$ cat src/rtl/div_arbiter_if.sv
// Bundles the requester-side and divider-side signals of the shared-divider arbiter.
// The arbiter is the slave; the requesters and the divider together form the master side.
`timescale 1ns/1ps
interface div_arbiter_if #(
  parameter int n = 8,
  parameter int p = 8
);
  logic [3:0]     req;
  logic [4*n-1:0] x_in;
  logic [4*n-1:0] y_in;
  logic [3:0]     gnt;
  logic [3:0]     rsp_valid;
  logic [1:0]     rsp_id;
  logic [p-1:0]   rsp_quotient;
  logic [p-1:0]   rsp_remainder;
  logic           rsp_err;
  logic           div_rst;
  logic           div_start;
  logic [n-1:0]   div_x;
  logic [n-1:0]   div_y;
  logic           div_done;
  logic [p-1:0]   div_quotient;
  logic [p-1:0]   div_remainder;

  modport slave (
    input  req, x_in, y_in, div_done, div_quotient, div_remainder,
    output gnt, rsp_valid, rsp_id, rsp_quotient, rsp_remainder, rsp_err,
           div_rst, div_start, div_x, div_y
  );

  modport master (
    output req, x_in, y_in, div_done, div_quotient, div_remainder,
    input  gnt, rsp_valid, rsp_id, rsp_quotient, rsp_remainder, rsp_err,
           div_rst, div_start, div_x, div_y
  );
endinterface

$ cat src/rtl/div_arbiter.sv
// Round-robin arbiter sharing one sequential divider among four requesters,
// with divide-by-zero bypass and a WAIT timeout. Every output is a register.
`timescale 1ns/1ps
module div_arbiter #(
  parameter int n   = 8,
  parameter int p   = 8,
  parameter int TMO = 2*p+4
) (
  input  logic         clk,
  input  logic         reset,
  div_arbiter_if.slave bus
);
  localparam int CW = $clog2(TMO + 1);

  typedef enum logic [2:0] {
    S_IDLE, S_CLR, S_LAUNCH, S_WAIT, S_ZERO, S_RESP
  } state_t;

  state_t        r_state;
  state_t        w_nextState;

  logic [1:0]    r_lastWinner;
  logic [1:0]    r_id;
  logic [1:0]    w_winner;
  logic [1:0]    w_cand;
  logic [n-1:0]  r_x;
  logic [n-1:0]  r_y;
  logic [n-1:0]  w_selX;
  logic [n-1:0]  w_selY;
  logic [CW-1:0] r_cnt;
  logic          w_timeout;
  logic [p-1:0]  w_zeroRem;

  logic [3:0]    r_gnt;
  logic [3:0]    r_rspValid;
  logic [1:0]    r_rspId;
  logic [p-1:0]  r_rspQuot;
  logic [p-1:0]  r_rspRem;
  logic          r_rspErr;
  logic          r_divRst;
  logic          r_divStart;

  // Scan downward so the requester closest after the last winner overwrites the rest.
  always_comb begin
    w_winner = r_lastWinner;
    w_cand   = r_lastWinner;
    for (int k = 4; k >= 1; k--) begin
      w_cand = r_lastWinner + 2'(k);
      if (bus.req[w_cand]) begin
        w_winner = w_cand;
      end
    end
  end

  assign w_selX    = bus.x_in[int'(w_winner)*n +: n];
  assign w_selY    = bus.y_in[int'(w_winner)*n +: n];
  assign w_timeout = (r_cnt == CW'(TMO - 1));

  generate
    if (p > n) begin : g_remExtend
      assign w_zeroRem = {{(p-n){r_x[n-1]}}, r_x};
    end else if (p == n) begin : g_remSame
      assign w_zeroRem = r_x;
    end else begin : g_remTrunc
      assign w_zeroRem = r_x[p-1:0];
    end
  endgenerate

  always_ff @(posedge clk) begin
    if (reset) begin
      r_state <= S_IDLE;
    end else begin
      r_state <= w_nextState;
    end
  end

  always_comb begin
    w_nextState = r_state;
    unique case (r_state)
      S_IDLE: begin
        if (|bus.req) begin
          w_nextState = (w_selY == '0) ? S_ZERO : S_CLR;
        end
      end
      S_CLR:    w_nextState = S_LAUNCH;
      S_LAUNCH: w_nextState = S_WAIT;
      S_WAIT: begin
        if (bus.div_done || w_timeout) begin
          w_nextState = S_RESP;
        end
      end
      S_ZERO:   w_nextState = S_RESP;
      S_RESP:   w_nextState = S_IDLE;
      default:  w_nextState = S_IDLE;
    endcase
  end

  // Each output pulse is registered on the edge leaving the state that owns it,
  // so it is visible during the following state.
  always_ff @(posedge clk) begin
    if (reset) begin
      r_lastWinner <= 2'd3;
      r_id         <= '0;
      r_x          <= '0;
      r_y          <= '0;
      r_cnt        <= '0;
      r_gnt        <= '0;
      r_rspValid   <= '0;
      r_rspId      <= '0;
      r_rspQuot    <= '0;
      r_rspRem     <= '0;
      r_rspErr     <= 1'b0;
      r_divRst     <= 1'b1;
      r_divStart   <= 1'b0;
    end else begin
      r_gnt      <= '0;
      r_rspValid <= '0;
      r_divRst   <= (r_state == S_CLR);
      r_divStart <= (r_state == S_LAUNCH);
      unique case (r_state)
        S_IDLE: begin
          if (|bus.req) begin
            r_gnt        <= 4'b0001 << w_winner;
            r_x          <= w_selX;
            r_y          <= w_selY;
            r_id         <= w_winner;
            r_lastWinner <= w_winner;
          end
        end
        S_LAUNCH: begin
          r_cnt <= '0;
        end
        S_WAIT: begin
          if (bus.div_done) begin
            r_rspQuot <= bus.div_quotient;
            r_rspRem  <= bus.div_remainder;
            r_rspErr  <= 1'b0;
            r_rspId   <= r_id;
          end else if (w_timeout) begin
            r_rspQuot <= '0;
            r_rspRem  <= '0;
            r_rspErr  <= 1'b1;
            r_rspId   <= r_id;
          end else begin
            r_cnt <= r_cnt + 1'b1;
          end
        end
        S_ZERO: begin
          r_rspQuot <= '1;
          r_rspRem  <= w_zeroRem;
          r_rspErr  <= 1'b1;
          r_rspId   <= r_id;
        end
        S_RESP: begin
          r_rspValid <= 4'b0001 << r_rspId;
        end
        default: begin
        end
      endcase
    end
  end

  assign bus.gnt           = r_gnt;
  assign bus.rsp_valid     = r_rspValid;
  assign bus.rsp_id        = r_rspId;
  assign bus.rsp_quotient  = r_rspQuot;
  assign bus.rsp_remainder = r_rspRem;
  assign bus.rsp_err       = r_rspErr;
  assign bus.div_rst       = r_divRst;
  assign bus.div_start     = r_divStart;
  assign bus.div_x         = r_x;
  assign bus.div_y         = r_y;
endmodule

$ cat src/flat_wrapper.sv
// flat-port wrapper written by rule: the top's interface ports become plain ports
module div_arbiter_flat 
#(
  parameter int n   = 8,
  parameter int p   = 8,
  parameter int TMO = 2*p+4
)
  (clk, reset, bus_req, bus_x_in, bus_y_in, bus_div_done, bus_div_quotient, bus_div_remainder, bus_gnt, bus_rsp_valid, bus_rsp_id, bus_rsp_quotient, bus_rsp_remainder, bus_rsp_err, bus_div_rst, bus_div_start, bus_div_x, bus_div_y);
  div_arbiter_if #(.n(n), .p(p)) bus_i ();
  input  logic clk;
  input  logic reset;
  input wire logic [$bits(bus_i.req)-1:0] bus_req;
  input wire logic [$bits(bus_i.x_in)-1:0] bus_x_in;
  input wire logic [$bits(bus_i.y_in)-1:0] bus_y_in;
  input wire logic [$bits(bus_i.div_done)-1:0] bus_div_done;
  input wire logic [$bits(bus_i.div_quotient)-1:0] bus_div_quotient;
  input wire logic [$bits(bus_i.div_remainder)-1:0] bus_div_remainder;
  output wire logic [$bits(bus_i.gnt)-1:0] bus_gnt;
  output wire logic [$bits(bus_i.rsp_valid)-1:0] bus_rsp_valid;
  output wire logic [$bits(bus_i.rsp_id)-1:0] bus_rsp_id;
  output wire logic [$bits(bus_i.rsp_quotient)-1:0] bus_rsp_quotient;
  output wire logic [$bits(bus_i.rsp_remainder)-1:0] bus_rsp_remainder;
  output wire logic [$bits(bus_i.rsp_err)-1:0] bus_rsp_err;
  output wire logic [$bits(bus_i.div_rst)-1:0] bus_div_rst;
  output wire logic [$bits(bus_i.div_start)-1:0] bus_div_start;
  output wire logic [$bits(bus_i.div_x)-1:0] bus_div_x;
  output wire logic [$bits(bus_i.div_y)-1:0] bus_div_y;
  assign bus_i.req = bus_req;
  assign bus_i.x_in = bus_x_in;
  assign bus_i.y_in = bus_y_in;
  assign bus_i.div_done = bus_div_done;
  assign bus_i.div_quotient = bus_div_quotient;
  assign bus_i.div_remainder = bus_div_remainder;
  assign bus_gnt = bus_i.gnt;
  assign bus_rsp_valid = bus_i.rsp_valid;
  assign bus_rsp_id = bus_i.rsp_id;
  assign bus_rsp_quotient = bus_i.rsp_quotient;
  assign bus_rsp_remainder = bus_i.rsp_remainder;
  assign bus_rsp_err = bus_i.rsp_err;
  assign bus_div_rst = bus_i.div_rst;
  assign bus_div_start = bus_i.div_start;
  assign bus_div_x = bus_i.div_x;
  assign bus_div_y = bus_i.div_y;
  div_arbiter #(.n(n), .p(p), .TMO(TMO)) u_core (.clk(clk), .reset(reset), .bus(bus_i));
endmodule
$ cat config.mk
export PLATFORM = asap7
export DESIGN_NAME = div_arbiter_flat
export DESIGN_NICKNAME = d
export VERILOG_FILES = /design/src/rtl/div_arbiter_if.sv /design/src/rtl/div_arbiter.sv /design/src/flat_wrapper.sv
export SDC_FILE = /design/constraint.sdc
export NUM_CORES = 1
export LEC_CHECK = 0
export BUFFER_PORTS_ARGS = -buffer_cell BUFx2_ASAP7_75t_R
export CAP_MARGIN = 15
export CORE_AREA = 1 1 8.8 14.7
export CORNER = TC
export CTS_CLUSTER_SIZE = 10
export DETAILED_ROUTE_END_ITERATION = 10
export DIE_AREA = 0 0 9.8 15.7
export PLACE_DENSITY = 0.9
export SYNTH_ARGS = -nofsm -noshare
export SYNTH_HDL_FRONTEND = slang
export SYNTH_SLANG_ARGS = --single-unit
$ cat constraint.sdc
# times in ps, capacitances in fF
create_clock -name clk -period 364 [get_ports clk]
set_clock_uncertainty 5 [all_clocks]
set_input_delay 72.8 -clock clk [delete_from_list [all_inputs] [get_ports clk]]
set_output_delay 72.8 -clock clk [all_outputs]
set_load 0.5 [all_outputs]
==> reports/results.txt, run 1 <==
Worst-path clk slew -> 20 ps
ratio of cells with drive above 1 in the final layout -> 50.09%
Routed WL -> 1249 microns
PostCTS Resize Cnt -> 0
Critical Path AT -> 376 ps
total core area -> 104.2 sq um
DRT Pass-1 Iters -> 4
period utilisation layout -> 92.42%
Ys Warns -> 1
Tmin final -> 336.4 ps
final antenna-violating net count -> 0
Critical Path End Type -> flip-flop
Clock Latency Late Sink -> 61 ps
Routability Congestion -> 0.5563
synthesized area per cell -> 0.1179 sq um
Vias/cell -> 6.525
outcome -> complete, no violations
TritonCTS clock tree -> built
Sink Count -> 57
hpwl dp -> 1041 microns
setup TNS -> 0 ps
DRC viols -> 0
Area Overhead vs Synth -> 27.42%
Mapped Area -> 50.83 sq um
Placed Instances -> 649
Netlist cell types -> 32
final instance area -> 64.76 sq um
nets -> 647
Post-Syn Nets -> 518
Pwr Density -> 16920 mW/mm^2
fill cell count -> 574
Relative slew margins -> 72.60%
Final Setup Violations -> 0
Peak VDD IR -> 0.004179 V
Max Freq -> 2973 MHz
Slew Limit Fails -> 0
commonest cells after routing, fill and taps aside -> BUFx2, INVx1, DFFHQNx1, AO21x1, OA211x2
Die H -> 15.70 microns
Leak Pwr -> 59.13 nW
worst path cell trace -> BUFx3, AND2x2, AO21x1, NAND2x1, AND2x2, BUFx3, NAND2x1, OA211x2, AOI211x1
initial core utilization -> 48.76%
commonest non-fill, non-tap cell in the layout -> BUFx2
crit path kind -> reg -> reg
gr usage total -> 10.06%
slew of the pin with the lowest slew margin -> 87.67 ps
first-pass GRT wire length -> 2001 microns
Post-CTS Setup Inserts -> 0
final hold vios -> 0
flops & latches, synth -> 57
FP Rows -> 50
Placed Area -> 62.30 sq um
I/O pin cnt -> 132
sequential area share after synthesis -> 32.70%
clock tree buffer depth -> 2
Critical Path Fanout Max -> 8
DR WL/cell -> 1.878 microns
critical path's slowest cell -> DFFHQNx1
CTS buffer count -> 9
HP Class -> in -> reg
Antenna diodes -> 0
unrepaired setup endpoints after global routing -> no
Root Buffer Master -> BUFx4
vias in the first global route -> 4455
total design power -> 0.001096 W
die footprint -> 153.9 sq um
Die W -> 9.800 microns
hold buffer count at cts -> 0
Critical Path RT -> 404 ps
Mapped Cells -> 431
fin cells -> 665
grt ovf -> 0
number of I/O port buffers -> 131
number of DRC markers in iteration 0 -> 82
vias -> 4339
# H-tree levels -> 3
startpoint types -> flip-flop
Worst path max stage delay -> 64 ps
pin count of the biggest net entering global routing -> 23
max cap viols -> 0
==> power by group <==
group	internal, W	total (W)	switching (W)
clock network	0.000130	0.000200	0.0000700
logic	0.000298	0.000568	0.000270
registers	0.000298	0.000328	0.0000299
total	0.000726	0.00110	0.000370
==> synth_stat cells (all sizes together) <==
master / n / area [sq um]
INV: 65 / 2.872
DFFHQN: 57 / 16.62
AO21: 43 / 3.776
OA211: 39 / 4.549
BUF: 33 / 2.916
AND3: 27 / 2.362
AND2: 26 / 2.274
OR2: 24 / 2.187
NAND2: 17 / 1.545
OA21: 17 / 1.735
AO221: 11 / 1.604
OR3: 11 / 0.9623
OR4: 11 / 1.123
AND4: 10 / 1.021
NOR2: 8 / 0.6998
AOI21: 6 / 0.6998
AOI211: 5 / 0.8748
AO222: 4 / 0.6998
AO22: 4 / 0.5249
OAI21: 4 / 0.4666
AND5: 2 / 0.2333
AO32: 2 / 0.2333
OR5: 2 / 0.2333
AO211: 1 / 0.2333
NOR3: 1 / 0.1604
OA31: 1 / 0.2187
==> critical path: cells and delay by family, from the launching register on <==
family | cells | cell delay [ps]
AOI/OAI and AO/OA | 3 | 80
buffers and inverters | 2 | 60
and+or+nand+nor | 4 | 108
DFF | 1 | 64
==> layout make-up <==
type	count	area, sq um	share of cell area, %
clock inverters	1	0.07290	0.1126
multi-input cells	276	28.42	43.88
inverters	65	2.872	4.435
flip-flops and latches	57	16.62	25.66
clock buffers	15	2.391	3.692
well taps	100	2.916	4.502
repair buffers	151	11.47	17.72
==> metrics by stage <==
step | utilization, % | setup WS [ps] | hold WS (ps)
floorplan | - | 53.24 | 51.38
global placement | 59.76 | 13.24 | 53.85
detailed placement | 59.76 | 2.326 | 53.07
CTS | 62.13 | 30.95 | 30.87
global route | 62.13 | 16.63 | 28.82
finish | 62.13 | 27.59 | 32.94
==> path summary, 6_finish.rpt <==
kind | startpoint | end | slack (ps) | depth (start not counted)
max | u_core.r_lastWinner[0]$_SDFFE_PP1P_ | u_core.bus.div_y[7]$_SDFFE_PP0P_ | 28 | 9
min | bus_x_in[13] | u_core.bus.div_x[5]$_SDFFE_PP0P_ | 33 | 2
max reg2reg | u_core.r_lastWinner[0]$_SDFFE_PP1P_ | u_core.bus.div_y[7]$_SDFFE_PP0P_ | 28 | 9
min reg2reg | u_core.bus.div_y[1]$_SDFFE_PP0P_ | u_core.bus.div_y[1]$_SDFFE_PP0P_ | 54 | 1
==> layer usage <==
layer	wire [microns]	global-route usage (%)	part of all wire (%)
M7	0	0	0
M6	0	0	0
M5	80	4.695	6.4
M4	113	3.476	9.0
M3	674	23.45	54
M2	381	16.82	31
==> cells by family (layout without fill, tap and decap cells) <==
family	after synthesis	count (layout)	synth area share [%]
compound gates	137	137	30.72
buf+inv	98	232	11.39
flops	57	57	32.70
simple gates	139	139	25.19
==> sequential cells by signal, indices dropped and copies added (netlist names) <==
name                      count
u_core.bus.div_x              8
u_core.bus.rsp_id             2
u_core.r_cnt                  5
u_core.bus.div_rst            1
u_core.bus.rsp_remainder      8
u_core.bus.div_start          1
u_core.r_id                   2
u_core.bus.rsp_valid          4
u_core.bus.rsp_quotient       8
u_core.r_state                3
u_core.bus.gnt                4
u_core.r_lastWinner           2
u_core.bus.div_y              8
u_core.bus.rsp_err            1
Note: power is estimated with default switching activity, not from simulation.
==> run 2: changes to the inputs <==
--- a/config.mk
+++ b/config.mk
@@ -8,10 +8,13 @@
 export BUFFER_PORTS_ARGS = -buffer_cell BUFx2_ASAP7_75t_R
 export CAP_MARGIN = 15
-export CORE_AREA = 1 1 8.8 14.7
+export CELL_PAD_IN_SITES_DETAIL_PLACEMENT = 1
+export CELL_PAD_IN_SITES_GLOBAL_PLACEMENT = 1
+export CORE_AREA = 1 1 9.7 16.3
 export CORNER = TC
+export CTS_BUF_LIST = BUFx4_ASAP7_75t_R
 export CTS_CLUSTER_SIZE = 10
 export DETAILED_ROUTE_END_ITERATION = 10
-export DIE_AREA = 0 0 9.8 15.7
-export PLACE_DENSITY = 0.9
+export DIE_AREA = 0 0 10.7 17.3
+export PLACE_DENSITY = 0.94
 export SYNTH_ARGS = -nofsm -noshare
 export SYNTH_HDL_FRONTEND = slang
==> constraint.sdc (replaced) <==
# times in ps, capacitances in fF
create_clock -name clk -period 364 [get_ports clk]
set_clock_uncertainty 5 [all_clocks]
set_input_delay 18.2 -clock clk [delete_from_list [all_inputs] [get_ports clk]]
set_output_delay 18.2 -clock clk [all_outputs]
set_load 0.5 [all_outputs]
==> run 2 against run 1 <==
Via count rose by 5.6%. Setup slack got worse by 15 ps. Flip-flop and latch count did not move. Utilization fell by 13 points. Sequential share of layout area rose by 0.057 points. Highest routed layer unchanged.
==> reports/results.txt, run 2 (synthesis gave the netlist of run 1 again) <==
pre-CTS WS -> 1.399 ps (was 2.326 ps)
pin count of the biggest net entering global routing -> 29 (was 23)
vias -> 4582 (was 4339)
fill cell count -> 980 (was 574)
commonest non-fill, non-tap cell in the layout -> BUFx2 (unchanged)
max cap viols -> 0 (unchanged)
Levels on crit path -> 8 (was 9)
Critical Path RT -> 412 ps (was 404 ps)
CP most frequent cell -> AO21x1
ratio of cells with drive above 1 in the final layout -> 51.47% (was 50.09%)
initial core utilization -> 38.91% (was 48.76%)
Critical Path AT -> 399 ps (was 376 ps)
slew of the pin with the lowest slew margin -> 132.7 ps (was 87.67 ps)
final antenna-violating net count -> 0 (unchanged)
fin worst setup slack -> 13.04 ps (was 27.59 ps)
Max Freq -> 2849 MHz (was 2973 MHz)
hpwl dp -> 1138 microns (was 1041 microns)
Routability Congestion -> 0.5396 (was 0.5563)
outcome -> complete, no violations (unchanged)
grt ovf -> 0 (unchanged)
clock tree buffer depth -> 2 (unchanged)
first-pass GRT wire length -> 2300 microns (was 2001 microns)
nets -> 659 (was 647)
DR WL/cell -> 2.167 microns (was 1.878 microns)
critical path buffer and inverter count -> 2 (unchanged)
die footprint -> 185.1 sq um (was 153.9 sq um)
Worst path max stage delay -> 75 ps (was 64 ps)
critical path's slowest cell -> DFFHQNx2 (was DFFHQNx1)
DRT Pass-1 Iters -> 4 (unchanged)
Area Overhead vs Synth -> 27.25% (was 27.42%)
Placed Area -> 61.60 sq um (was 62.30 sq um)
startpoint types -> flip-flop (unchanged)
WHS Path Cells -> 3 (was 2)
Pwr Density -> 15810 mW/mm^2 (was 16920 mW/mm^2)
DRC viols -> 0 (unchanged)
Root Buffer Master -> BUFx4 (unchanged)
Register-to-Register Path Depth -> 8 (was 9)
total core area -> 130.6 sq um (was 104.2 sq um)
number of DRC markers in iteration 0 -> 109 (was 82)
Antenna diodes -> 0 (unchanged)
Relative slew margins -> 58.52% (was 72.60%)
Die H -> 17.30 microns (was 15.70 microns)
# H-tree levels -> 3 (unchanged)
Critical Path Fanout Max -> 16 (was 8)
Sink Count -> 57 (unchanged)
commonest cells after routing, fill and taps aside -> BUFx2, INVx1, DFFHQNx1, AO21x1, OA211x2 (unchanged)
TritonCTS clock tree -> built (unchanged)
I/O pin cnt -> 132 (unchanged)
worst path cell trace -> INVx2, AO21x1, BUFx3, AND3x1, AO21x1, OR5x1, AOI211x1, AO21x2 (was BUFx3, AND2x2, AO21x1, NAND2x1, AND2x2, BUFx3, NAND2x1, OA211x2, AOI211x1)
Clock Latency Late Sink -> 61 ps (about the same)
Slew Limit Fails -> 0 (unchanged)
Peak VDD IR -> 0.004372 V (was 0.004179 V)
Worst-path clk slew -> 21 ps (was 20 ps)
period utilisation layout -> 96.42% (was 92.42%)
number of I/O port buffers -> 131 (unchanged)
gr usage total -> 9.815% (was 10.06%)
unrepaired setup endpoints after global routing -> no (unchanged)
Final Setup Violations -> 0 (unchanged)
Die W -> 10.70 microns (was 9.800 microns)
vias in the first global route -> 4720 (was 4455)
Post-CTS Setup Inserts -> 0 (unchanged)
CTS buffer count -> 9 (unchanged)
Top Family by Delay on Critical Path -> compound AO/OA/AOI/OAI gates (was simple AND/OR/NAND/NOR gates)
setup TNS -> 0 ps (unchanged)
Critical Path End Type -> flip-flop (unchanged)
crit path kind -> reg -> reg (unchanged)
Tmin final -> 351.0 ps (was 336.4 ps)
Vias/cell -> 6.650 (was 6.525)
FP Rows -> 56 (was 50)
final instance area -> 64.68 sq um (was 64.76 sq um)
Leak Pwr -> 57.31 nW (was 59.13 nW)
HP Class -> in -> reg (unchanged)
WHS -> 9.917 ps (was 32.94 ps)
final hold vios -> 0 (unchanged)
Routed WL -> 1493 microns (was 1249 microns)
run 2: cell types whose count changed in the layout (fill, tap and decap cells not counted), moves of 2 or more:
cell,delta
BUFx2,+20
BUFx3,-7
INVx2,+6
BUFx6f,-3
BUFx10,-2
BUFx24,-2
run 2: worst register-to-register path: stages (launching register included):
cell	delay (ps)
DFFHQNx2	75
INVx2	26
AO21x1	45
BUFx3	42
AND3x1	26
AO21x1	24
OR5x1	51
AOI211x1	24
AO21x2	25
run 2: routing by layer:
metal,global-route usage (%),up-vias,wire length [microns],part of all wire [%]
M1,-,1799,-,-
M2,15.79,2382,431,29
M3,23.29,296,837,56
M4,2.876,105,116,7.8
M5,5.086,0,108,7.2
M6,0,0,0,0
M7,0,-,0,0
run 2: layout make-up:
type                    instances  area, sq um  area share (%)
multi-input cells             277        28.58           44.18
flip-flops and latches         57        16.64           25.72
repair buffers                162        11.96           18.49
well taps                     112        3.266           5.050
inverters                      65        2.872           4.441
clock buffers                  10        1.021           1.578
clock inverters                 6       0.3499          0.5410
run 2: what timing repair did:
action                                  in CTS  in global routing
endpoints found under the setup margin       1                  1
hold buffers                                21                  0
gates resized for setup                      1                  2
endpoints found under the hold margin       11                  0
pin swaps                                    1                  0
gates cloned                                 1                  0
run 2: power by group:
group | leakage, nW | internal [W] | total [W] | switching (W)
logic | 43.1 | 0.000289 | 0.000568 | 0.000279
clock network | 1.50 | 0.0000531 | 0.000122 | 0.0000694
registers | 12.7 | 0.000299 | 0.000332 | 0.0000332
total | 57.3 | 0.000641 | 0.00102 | 0.000382
run 2: metrics by stage:
stage | total power [W] | instances | util (%)
after floorplan | 0.0007880 | 431 | -
after global placement | 0.0008774 | 651 | 47.15
after detailed placement | 0.0008909 | 651 | 47.15
after CTS | 0.001019 | 689 | 49.49
after global routing | 0.001058 | 689 | 49.51
final | 0.001023 | 689 | 49.51
run 2: path summary, 6_finish.rpt:
check	startpoint	end	slack, ps
worst min-delay path	reset	u_core.r_cnt[3]$_SDFFE_PP0P_	10
worst max-delay path	u_core.r_lastWinner[1]$_SDFFE_PP1P_	u_core.r_state[2]$_SDFFE_PP0P_	13
worst min register to register	u_core.bus.div_y[0]$_SDFFE_PP0P_	u_core.bus.div_y[0]$_SDFFE_PP0P_	54
worst max register to register	u_core.r_lastWinner[1]$_SDFFE_PP1P_	u_core.r_state[2]$_SDFFE_PP0P_	13
